## config.mk

```make
export PLATFORM = ihp-sg13g2
export DESIGN_NAME = backtrack_ctrl_flat
export DESIGN_NICKNAME = d
export VERILOG_FILES = /design/src/rtl/backtrack_ctrl_if.sv /design/src/rtl/backtrack_ctrl.sv /design/src/flat_wrapper.sv
export SDC_FILE = /design/constraint.sdc
export NUM_CORES = 1
export LEC_CHECK = 0
export ABC_AREA = 0
export BUFFER_PORTS_ARGS = -buffer_cell sg13g2_buf_2
export CORE_UTILIZATION = 25
export CTS_CLUSTER_DIAMETER = 120
export DETAILED_ROUTE_END_ITERATION = 16
export PLACE_DENSITY = 0.53
export SYNTH_ARGS = -nofsm -noshare
export SYNTH_HDL_FRONTEND = slang
export SYNTH_SLANG_ARGS = --single-unit
```

## constraint.sdc

```tcl
create_clock -name clk -period 1.1 [get_ports clk]
set_input_delay 0.33 -clock clk [delete_from_list [all_inputs] [get_ports clk]]
set_output_delay 0.33 -clock clk [all_outputs]
set_load 0.05 [all_outputs]
```

## src/rtl/backtrack_ctrl_if.sv

```systemverilog
// Trace-table and variable-assignment signals seen by the backtrack engine.
// master = backtrack_ctrl side, slave = trace_table / assignment-table side.
interface backtrack_ctrl_if #(
    parameter int VAR_W = 9
);
    logic             tt_empty;
    logic             tt_type_out;
    logic             tt_val_out;
    logic [VAR_W-1:0] tt_variable_out;
    logic             tt_pop;
    logic             tt_push;
    logic             tt_type;
    logic             tt_val;
    logic [VAR_W-1:0] tt_variable;
    logic             va_clear;
    logic             va_set;
    logic [VAR_W-1:0] va_var;
    logic             va_val;

    modport master (
        input  tt_empty, tt_type_out, tt_val_out, tt_variable_out,
        output tt_pop, tt_push, tt_type, tt_val, tt_variable,
        output va_clear, va_set, va_var, va_val
    );

    modport slave (
        output tt_empty, tt_type_out, tt_val_out, tt_variable_out,
        input  tt_pop, tt_push, tt_type, tt_val, tt_variable,
        input  va_clear, va_set, va_var, va_val
    );
endinterface

```

## src/rtl/backtrack_ctrl.sv

```systemverilog
// DPLL backtrack engine: pops the trail down to the latest decision and re-pushes it flipped.
// Optional statistics outputs (bt_count, max_pops) exist only when BACKTRACK_STATS_EN is defined.
module backtrack_ctrl #(
    parameter  int VAR_W = 9,
    parameter  int DEPTH = 512,
    localparam int CNT_W = $clog2(DEPTH + 1)
) (
    input  logic             clk,
    input  logic             reset,
    input  logic             start,
    output logic             busy,
    output logic             done,
    output logic             unsat,
    output logic [CNT_W-1:0] pop_count,
`ifdef BACKTRACK_STATS_EN
    output logic [31:0]      bt_count,
    output logic [CNT_W-1:0] max_pops,
`endif
    backtrack_ctrl_if.master tt
);

    typedef enum logic [1:0] {
        IDLE,
        SCAN,
        FLIP,
        FIN
    } state_t;

    localparam logic [CNT_W-1:0] CNT_MAX = CNT_W'(DEPTH);

    state_t             state_q, state_d;
    logic               found_q, found_d;
    logic [VAR_W-1:0]   saved_var_q, saved_var_d;
    logic               saved_val_q, saved_val_d;
    logic [CNT_W-1:0]   pop_count_q, pop_count_d;

    assign pop_count = pop_count_q;

    always_comb begin
        // NOTE: every output and next-state value gets a default first so no path infers a latch.
        state_d        = state_q;
        found_d        = found_q;
        saved_var_d    = saved_var_q;
        saved_val_d    = saved_val_q;
        pop_count_d    = pop_count_q;
        busy           = (state_q != IDLE);
        done           = 1'b0;
        unsat          = 1'b0;
        tt.tt_pop      = 1'b0;
        tt.tt_push     = 1'b0;
        tt.tt_type     = 1'b0;
        tt.tt_val      = 1'b0;
        tt.tt_variable = '0;
        tt.va_clear    = 1'b0;
        tt.va_set      = 1'b0;
        tt.va_var      = '0;
        tt.va_val      = 1'b0;

        case (state_q)
            IDLE: begin
                if (start) begin
                    state_d     = SCAN;
                    pop_count_d = '0;
                    found_d     = 1'b0;
                end
            end
            SCAN: begin
                if (tt.tt_empty) begin
                    state_d = FIN;
                end else begin
                    tt.tt_pop   = 1'b1;
                    tt.va_clear = 1'b1;
                    tt.va_var   = tt.tt_variable_out;
                    if (pop_count_q != CNT_MAX) begin
                        pop_count_d = pop_count_q + 1'b1;
                    end
                    // A decision entry ends the scan; it is popped here and re-pushed in FLIP.
                    if (!tt.tt_type_out) begin
                        saved_var_d = tt.tt_variable_out;
                        saved_val_d = tt.tt_val_out;
                        found_d     = 1'b1;
                        state_d     = FLIP;
                    end
                end
            end
            FLIP: begin
                tt.tt_push     = 1'b1;
                tt.tt_type     = 1'b1;
                tt.tt_val      = ~saved_val_q;
                tt.tt_variable = saved_var_q;
                tt.va_set      = 1'b1;
                tt.va_var      = saved_var_q;
                tt.va_val      = ~saved_val_q;
                state_d        = FIN;
            end
            FIN: begin
                done    = 1'b1;
                unsat   = ~found_q;
                state_d = IDLE;
            end
            default: state_d = IDLE;
        endcase
    end

    always_ff @(posedge clk) begin
        // NOTE: sequential state uses non-blocking assignments so all flops update together.
        if (reset) begin
            state_q     <= IDLE;
            found_q     <= 1'b0;
            saved_var_q <= '0;
            saved_val_q <= 1'b0;
            pop_count_q <= '0;
        end else begin
            state_q     <= state_d;
            found_q     <= found_d;
            saved_var_q <= saved_var_d;
            saved_val_q <= saved_val_d;
            pop_count_q <= pop_count_d;
        end
    end

`ifdef BACKTRACK_STATS_EN
    logic [31:0]      bt_count_q, bt_count_d;
    logic [CNT_W-1:0] max_pops_q, max_pops_d;

    assign bt_count = bt_count_q;
    assign max_pops = max_pops_q;

    always_comb begin
        bt_count_d = bt_count_q;
        max_pops_d = max_pops_q;
        if (state_q == FLIP && bt_count_q != 32'hFFFF_FFFF) begin
            bt_count_d = bt_count_q + 32'd1;
        end
        // pop_count only grows within a backtrack, so tracking it continuously captures each final value.
        if (pop_count_q > max_pops_q) begin
            max_pops_d = pop_count_q;
        end
    end

    always_ff @(posedge clk) begin
        if (reset) begin
            bt_count_q <= '0;
            max_pops_q <= '0;
        end else begin
            bt_count_q <= bt_count_d;
            max_pops_q <= max_pops_d;
        end
    end
`endif

endmodule

```

## src/flat_wrapper.sv

```systemverilog
// flat-port wrapper written by rule: the top's interface ports become plain ports
module backtrack_ctrl_flat 
#(
    parameter  int VAR_W = 9,
    parameter  int DEPTH = 512,
    localparam int CNT_W = $clog2(DEPTH + 1)
)
  (clk, reset, start, busy, done, unsat, pop_count, tt_tt_empty, tt_tt_type_out, tt_tt_val_out, tt_tt_variable_out, tt_tt_pop, tt_tt_push, tt_tt_type, tt_tt_val, tt_tt_variable, tt_va_clear, tt_va_set, tt_va_var, tt_va_val);
  backtrack_ctrl_if #(.VAR_W(VAR_W)) tt_i ();
  input  logic clk;
  input  logic reset;
  input  logic start;
  output logic busy;
  output logic done;
  output logic unsat;
  output logic [CNT_W-1:0] pop_count;
  input wire logic [$bits(tt_i.tt_empty)-1:0] tt_tt_empty;
  input wire logic [$bits(tt_i.tt_type_out)-1:0] tt_tt_type_out;
  input wire logic [$bits(tt_i.tt_val_out)-1:0] tt_tt_val_out;
  input wire logic [$bits(tt_i.tt_variable_out)-1:0] tt_tt_variable_out;
  output wire logic [$bits(tt_i.tt_pop)-1:0] tt_tt_pop;
  output wire logic [$bits(tt_i.tt_push)-1:0] tt_tt_push;
  output wire logic [$bits(tt_i.tt_type)-1:0] tt_tt_type;
  output wire logic [$bits(tt_i.tt_val)-1:0] tt_tt_val;
  output wire logic [$bits(tt_i.tt_variable)-1:0] tt_tt_variable;
  output wire logic [$bits(tt_i.va_clear)-1:0] tt_va_clear;
  output wire logic [$bits(tt_i.va_set)-1:0] tt_va_set;
  output wire logic [$bits(tt_i.va_var)-1:0] tt_va_var;
  output wire logic [$bits(tt_i.va_val)-1:0] tt_va_val;
  assign tt_i.tt_empty = tt_tt_empty;
  assign tt_i.tt_type_out = tt_tt_type_out;
  assign tt_i.tt_val_out = tt_tt_val_out;
  assign tt_i.tt_variable_out = tt_tt_variable_out;
  assign tt_tt_pop = tt_i.tt_pop;
  assign tt_tt_push = tt_i.tt_push;
  assign tt_tt_type = tt_i.tt_type;
  assign tt_tt_val = tt_i.tt_val;
  assign tt_tt_variable = tt_i.tt_variable;
  assign tt_va_clear = tt_i.va_clear;
  assign tt_va_set = tt_i.va_set;
  assign tt_va_var = tt_i.va_var;
  assign tt_va_val = tt_i.va_val;
  backtrack_ctrl #(.VAR_W(VAR_W), .DEPTH(DEPTH)) u_core (.clk(clk), .reset(reset), .start(start), .busy(busy), .done(done), .unsat(unsat), .pop_count(pop_count), .tt(tt_i));
endmodule
```

Word-level counts from Yosys, hierarchy flattened --
Index checks and enable logic that the tools add are counted.
Cells by class: $add $sub $neg 1, $mul 0, divide/modulo/power cells 0, magnitude comparators 0, eq/ne operators 9, shift operators 0, mux-type cells 21, bitwise operators 4, reduce and logical (&&, ||, !) cells 7
Operator list (number):
- $mux 10 | 3
- $pmux 10 s2 | 1
- $mux 9 | 2
- $pmux 9 s2 | 1
- $add 10x1->10 const B | 1
- $ne 10x10->1 const B | 1
- $mux 1 | 9
- $pmux 2 s4 | 1
- $reduce_and 4->1 | 2
- $mux 2 | 3
- $ne 2x2->1 const B | 3
- $eq 2x2->1 const B | 2
- $not 1->1 | 4
- $reduce_bool 2->1 | 2
- $ne 3x3->1 const B | 1
- $reduce_and 3->1 | 1
- $eq 2x1->1 const B | 1
- $logic_not 2->1 | 1
- $ne 2x1->1 const B | 1
- $pmux 1 s2 | 1
- $reduce_and 2->1 | 1
Storage, ports and cells: register bits after elaboration 23, bits in latches 0, bits in writable memories 0, memory bits (read-only) 0, bits of input ports 15, output and inout port bits 38, logic and storage cells 47, memories kept 0

Longest topological paths before layout --
Gate-level depths: netlist of run 1.
depth in word-level cells 4, gate-level depth with buffers 5, depth with buffers taken out 4

Worst setup path after synthesis of run 1 --
Ideal clock, no wire load.
kind reg-to-output, start point reg u_core.state_q[1], end point out tt_va_val, arrival time 1.408 ns, required time 0.770 ns, slack -0.638 ns, stages on the path, launching flop included 5, path buffers 2, path through dfrbpq_1 -> nor2b_1 -> buf_1 -> nor2b_1 -> buf_1
On the way: word-level cells in the longest chain between the ends 2
Ends and longest elaborated chain:
- start, declared | RTL line backtrack_ctrl.sv:31 | state_t state_q, state_d;
- start signal, assigned | RTL line backtrack_ctrl.sv:114 | state_q <= state_d;
- $eq 2x2->1
- $mux 1
- end, declared | RTL line flat_wrapper.sv:29 | output wire logic [$bits(tt_i.va_val)-1:0] tt_va_val;
No other way between the ends.

Final worst setup path of run 1 --
start point reg u_core.state_q[0], end point out tt_va_var[6]
On the way: word-level cells in the longest chain between the ends 2, elaborated cells between the ends (all ways) 3, those cells by class eq/ne (2); mux (1)
Ends and longest elaborated chain:
- $eq 2x2->1 or $eq 2x1->1 (tied branches) | RTL line backtrack_ctrl.sv:59 | case (state_q)
- $pmux 9 s2 * | RTL line backtrack_ctrl.sv:59
- end, declared | RTL line flat_wrapper.sv:28 | output wire logic [$bits(tt_i.va_var)-1:0] tt_va_var;
Every way passes the cells marked *; elsewhere a longest branch is shown, timed or not.

==> impl_metrics.ini, run 1 <==
[floorplan]
start_util = 0.260
die_w_microns = 133
core.rowCount = 25
full_die_area_sq_mm = 0.0177
die_height_microns = 133
num_io_pins = 53
nWellTaps = 0
coreArea_sq_mm = 0.00921

[clock_tree]
ctsLongestPathBuffers = 2
cts_num_sinks = 23
ctsHoldBuffers = 0
cts_made_buffers = 5
cts.reportedPaths.clkPinSlew_ns = 0.05
cts_tree = done
clock_tree.htree_level_count = 2
cts_root_buf = buf_4
worst_skew_late_latency_ns = 0.19

[final_layout]
filler_cell_count = 574
fraction_of_final_layout_cells_sized_beyond_drive_strength_1 = 0.430
diodes = 0
final_area_sq_mm = 0.00389
stdcell_count = 265
final_nets = 279
area_delta_synth_final_pct = 62.3

[route]
drc = 0
ant_nets = 0
detail_route.first_pass.iterations = 4
vias_per_cell = 4.83
finalWirelength_mm = 5.53
drt_iter0_drc = 45
detail_route.wl_per_cell_microns = 20.8
via_count = 1281

[placed_design]
placed_cell_area_sq_mm = 0.00321
port-buffer-count = 52
dp_hpwl_mm = 4.27
globalplace.congestion = 0.485
dp.cells = 252

[setup_path]
critPathMaxFanout = 7
cp-start-kind = register
cp-startpoint = u_core.state_q[0]
worst_r2r_path_depth = 5
r2r-start = u_core.state_q[0]
worst_setup_path_endpoint = tt_va_var[6]
timing.critical_path.arrival_ns = 0.94
worst_ep_required_time_ns = 0.77
worstSetupPathType = reg -> out
timing.critical_path.to_type = output pin
reg2reg_to = u_core.pop_count[4]
worst-r2r-setup-slack_ns = 0.06

[grt]
pin_count_of_the_biggest_net_entering_global_routing = 9
grt_first_pass_wirelength_mm = 8.36
gr-usage-all-layers = 0.0433
globalRoute.totalOverflow = 0
antenna_found_initial = 0
number_of_global_route_vias_before_repair = 1369

[hold_path]
hold_path.class = in -> reg
min-delay-start = tt_tt_val_out

[sta]
setup-tns-final_ns = -3.31
layout_setup_ws_ns = -0.175
maxSlewViolCount = 0
final-hold-violation-count = 0
drv_fanout = 0
setup_viol = 27
fmaxAchievable_ghz = 0.785
worstMarginPinSlew_ns = 0.170
clock-skew-final_ns = 0.00265
whs_ns = 0.302
min_period_over_period = 1.16
timing.final.crit_period_ns = 1.27
max_slew_headroom = 0.932
rsz_0062_raised_after_global_routing = yes

[power]
total_leakage_power_uw = 0.367
fin_total_pwr_uw = 1960
cellPowerDensity_mw_per_mm2 = 503
vdd.ir_drop.worst_mv = 4.72

[yosys]
ys.warnings.count = 1
ys_types = 20
synth_sequential_area_ratio = 0.470
yosysMostFrequentCell = a21oi_1
synth.ff_latch_count = 23
synth_area_per_cell_sq_um = 14.6
synth_largest_area_cell = dfrbpq_1
synth.top_cells.by_area = dfrbpq_1 47%, a21oi_1 9.8%, and2_1 6.1%
synth.cell_area_sq_mm = 0.00240
synth_largest_type_area_fraction = 0.470
ys_dominant_reg_cell = dfrbpq_1
synthCells = 164
synth.top_cells.by_count = 26 x a21oi_1, 23 x dfrbpq_1, 16 x and2_1, 15 x inv_1, 15 x nand2b_1

[run_status]
status = finished, violations left
failed_checks = setup timing

[job]
max_cap_violations = 0
==> where the power goes <==
part	switching, uW	internal, uW	total, uW
clock	194	191	386
combinational	214	191	404
sequential	9.15	1160	1170
total	417	1540	1960
==> through the flow <==
stage | utilization | setup WS, ns
after floorplan | - | -0.142
after global placement | 0.349 | -0.0830
after detailed placement | 0.349 | -0.0953
after CTS | 0.408 | -0.177
after global routing | 0.422 | -0.241
final | 0.422 | -0.175
==> how the worst min path moves through the flow <==
stage / end / slack [ns] / cells after the start
2_1_floorplan: u_core.saved_var_q[1] / 0.28 / 2
3_3_place_gp: u_core.saved_var_q[8] / 0.29 / 2
3_5_place_dp: u_core.saved_var_q[8] / 0.29 / 2
4_1_cts: u_core.saved_val_q / 0.30 / 3
5_1_grt: u_core.saved_val_q / 0.29 / 3
6_report: u_core.saved_val_q / 0.30 / 3
==> layout by cell type (no fill, tap or decap), types with 7 or more instances in the layout <==
| master | n |
|---|---|
| buf_2 | 36 |
| buf_8 | 24 |
| tiehi | 23 |
| dfrbpq_1 | 18 |
| a21oi_1 | 15 |
| buf_1 | 15 |
| nand2b_1 | 14 |
| nand2_1 | 13 |
| a21oi_2 | 11 |
| nor2_1 | 10 |
| and2_2 | 9 |
| buf_4 | 9 |
| inv_2 | 8 |
| and2_1 | 7 |
| inv_1 | 7 |
| mux2_1 | 7 |
==> metal layers <==
layer   routed length [microns]  part of all wire  vias to the layer above  GRT usage
Metal1                        -                 -                      730          -
Metal2                     3120              0.56                      549      0.111
Metal5                        0                 0                        -          0
Metal3                     2360              0.43                        2     0.0680
Metal4                       40            0.0072                        0          0
==> area by class of cell <==
type | instances | area (sq um) | share of cell area
Tie cell | 23 | 167 | 0.0429
Inverter | 15 | 102 | 0.0261
Clock inverter | 1 | 5.44 | 0.00140
Multi-Input combinational cell | 116 | 1210 | 0.312
Sequential cell | 23 | 1140 | 0.292
Timing Repair Buffer | 80 | 1180 | 0.304
Clock buffer | 7 | 87.1 | 0.0224
==> critical path: stages, from the launching register on <==
cell,delay (ns)
dfrbpq_2,0.20
buf_1,0.07
nor2b_2,0.09
buf_8,0.11
and2_2,0.12
a21oi_2,0.04
inv_2,0.04
buf_8,0.08
==> registers in the layout, indices dropped and copies added, names as in the netlist <==
register            count
u_core.saved_var_q      9
u_core.pop_count       10
u_core.saved_val_q      1
u_core.state_q          2
u_core.found_q          1
==> kinds of logic (layout without fill, tap and decap cells) <==
logic type,after synthesis,in the layout,share of synthesized area
compound gates,34,34,0.133
simple gates,75,75,0.279
buf+inv,24,103,0.0613
mux,7,7,0.0530
other cells,1,23,0.00303
flops,23,23,0.470
==> what timing repair did <==
action	4_1_cts	5_1_grt
resized for setup	62	19
pin swaps	6	2
setup buffers	3	3
endpoints found under the setup margin	28	30
Power figures use the tool's default switching activity.
==> run 2, diff against run 1 <==
CORE_UTILIZATION = 46   (was 25)
GPL_TIMING_DRIVEN = 0   (was unset)
PLACE_DENSITY = 0.84   (was 0.53)
==> run 2 against run 1 <==
Via count rose by 29%. Cell count rose by 1.1%. Sequential share of layout area fell by 1.3 points. Wire length rose by 43%. Worst setup slack got worse by 0.14 ns. The flow still finishes with violations (setup timing). Combinational power rose by 13%. Sequential cell count did not move. Non-clock buffer count rose by 3. Fmax fell by 10%. Register-to-register slack got worse by 0.13 ns. Global-route usage rose by 3.2 points. Largest cell class is now buffers.
==> impl_metrics.ini, run 2 (same netlist as run 1, synthesis figures left out) <==
[grt]
globalRoute.totalOverflow = 0
busiest_layer = Metal2
pin_count_of_the_biggest_net_entering_global_routing = 9
use_metal2 = 0.213
use_metal3 = 0.104
grt_first_pass_wirelength_mm = 9.29
gr-usage-all-layers = 0.0757
number_of_global_route_vias_before_repair = 1420
grt.metal4_usage = 0
antenna_found_initial = 0

[route]
ant_nets = 0
vias_per_cell = 6.18
detail_route.wl_per_cell_microns = 29.4
detail_route.first_pass.iterations = 4
via_count = 1657
finalWirelength_mm = 7.89
drt_iter0_drc = 169
drc = 0

[floorplan]
die_w_microns = 107
die_height_microns = 107
nWellTaps = 0
num_io_pins = 53
coreArea_sq_mm = 0.00487
full_die_area_sq_mm = 0.0115
core.rowCount = 18
start_util = 0.493

[setup_path]
worst-r2r-setup-slack_ns = -0.07
worst_ep_required_time_ns = 0.77
r2r-start = u_core.state_q[1]
worst_r2r_path_depth = 7
timing.critical_path.arrival_ns = 1.09
worst_setup_path_endpoint = tt_va_var[4]
critPathMaxFanout = 8
cp-startpoint = u_core.state_q[1]
worstSetupPathType = reg -> out
reg2reg_to = u_core.pop_count[9]
cp-start-kind = register
timing.critical_path.to_type = output pin

[sta]
rsz_0062_raised_after_global_routing = yes
worstMarginPinSlew_ns = 0.326
clock-skew-final_ns = 0.0110
timing.final.crit_period_ns = 1.42
min_period_over_period = 1.29
maxSlewViolCount = 0
setup_viol = 38
max_slew_headroom = 0.870
fmaxAchievable_ghz = 0.705
final-hold-violation-count = 0
drv_fanout = 0
whs_ns = 0.305
layout_setup_ws_ns = -0.318

[clock_tree]
cts_made_buffers = 5
cts_num_sinks = 23
cts_root_buf = buf_4
cts.reportedPaths.clkPinSlew_ns = 0.05
ctsLongestPathBuffers = 2
clock_tree.htree_level_count = 2
cts_tree = done
worst_skew_late_latency_ns = 0.20

[power]
vdd.ir_drop.worst_mv = 4.50
cellPowerDensity_mw_per_mm2 = 495
total_leakage_power_uw = 0.101

[final_layout]
stdcell_count = 268
area_delta_synth_final_pct = 69.6
final_nets = 282
final_area_sq_mm = 0.00407
fraction_of_final_layout_cells_sized_beyond_drive_strength_1 = 0.470
postLayoutCoreUtil = 0.836
diodes = 0
largest_register_ffs = 10
commonest_non_fill_non_tap_cells_in_the_layout = 33 x buf_8, 33 x buf_2, 23 x tiehi

[placed_design]
port-buffer-count = 52
dp_hpwl_mm = 4.10
placed_cell_area_sq_mm = 0.00318
dp_slack_ns = -0.339
dp.cells = 246
globalplace.congestion = 0.491

[job]
max_cap_violations = 0

[hold_path]
hold_path.class = in -> reg

[run_status]
failed_checks = setup timing
status = finished, violations left
run 2: cell type report:
class                   count  area, sq um
tie cells                  23          167
inverters                  15          102
plain buffers               9          120
clock inverters             1         5.44
fillers                   155          800
multi-input cells         116         1250
repair buffers             74         1200
flip-flops and latches     23         1140
clock buffers               7         87.1
run 2: timing repair:
item,4_1_cts,5_1_grt
endpoints found under the setup margin,35,41
pin swaps,2,14
setup buffers,6,10
hold endpoints to repair,0,0
gates resized for setup,60,50
hold buffers,0,0
run 2: power by group:
group	total (uW)	switching, uW	internal (uW)
Sequential	1170	15.0	1160
Combinational	456	245	210
Clock	386	195	191
run 2: critical path, stage by stage, from the launching register on:
cell      delay [ns]
dfrbpq_2        0.20
buf_8           0.08
nor2b_2         0.09
buf_8           0.08
buf_8           0.08
and2_2          0.10
a21oi_1         0.12
inv_2           0.06
buf_8           0.09
run 2: worst min-delay path by stage:
| stage | start | to | slack (ns) | cells after the start |
|---|---|---|---|---|
| after global routing | tt_tt_val_out | u_core.saved_val_q | 0.29 | 3 |
| final | tt_tt_val_out | u_core.saved_val_q | 0.31 | 3 |
| after global placement | u_core.saved_var_q[2] | u_core.saved_var_q[2] | 0.29 | 2 |
| after CTS | reset | u_core.saved_var_q[1] | 0.29 | 2 |
| after detailed placement | u_core.saved_var_q[4] | u_core.saved_var_q[4] | 0.29 | 2 |
| after floorplan | u_core.saved_var_q[1] | u_core.saved_var_q[1] | 0.28 | 2 |
run 2: through the flow:
step / total power, uW / TNS [ns]
finish: 2010 / -6.52
global route: 2080 / -8.90
CTS: 1920 / -5.32
detailed placement: 1470 / -6.95
global placement: 1460 / -2.06
floorplan: 1380 / -1.47
run 2: layer usage:
layer   routed length, microns  vias up  part of all wire
Metal1                       -      737                 -
Metal2                    4040      786              0.51
Metal5                      21        -            0.0027
Metal3                    2850      132              0.36
Metal4                     984        2              0.12
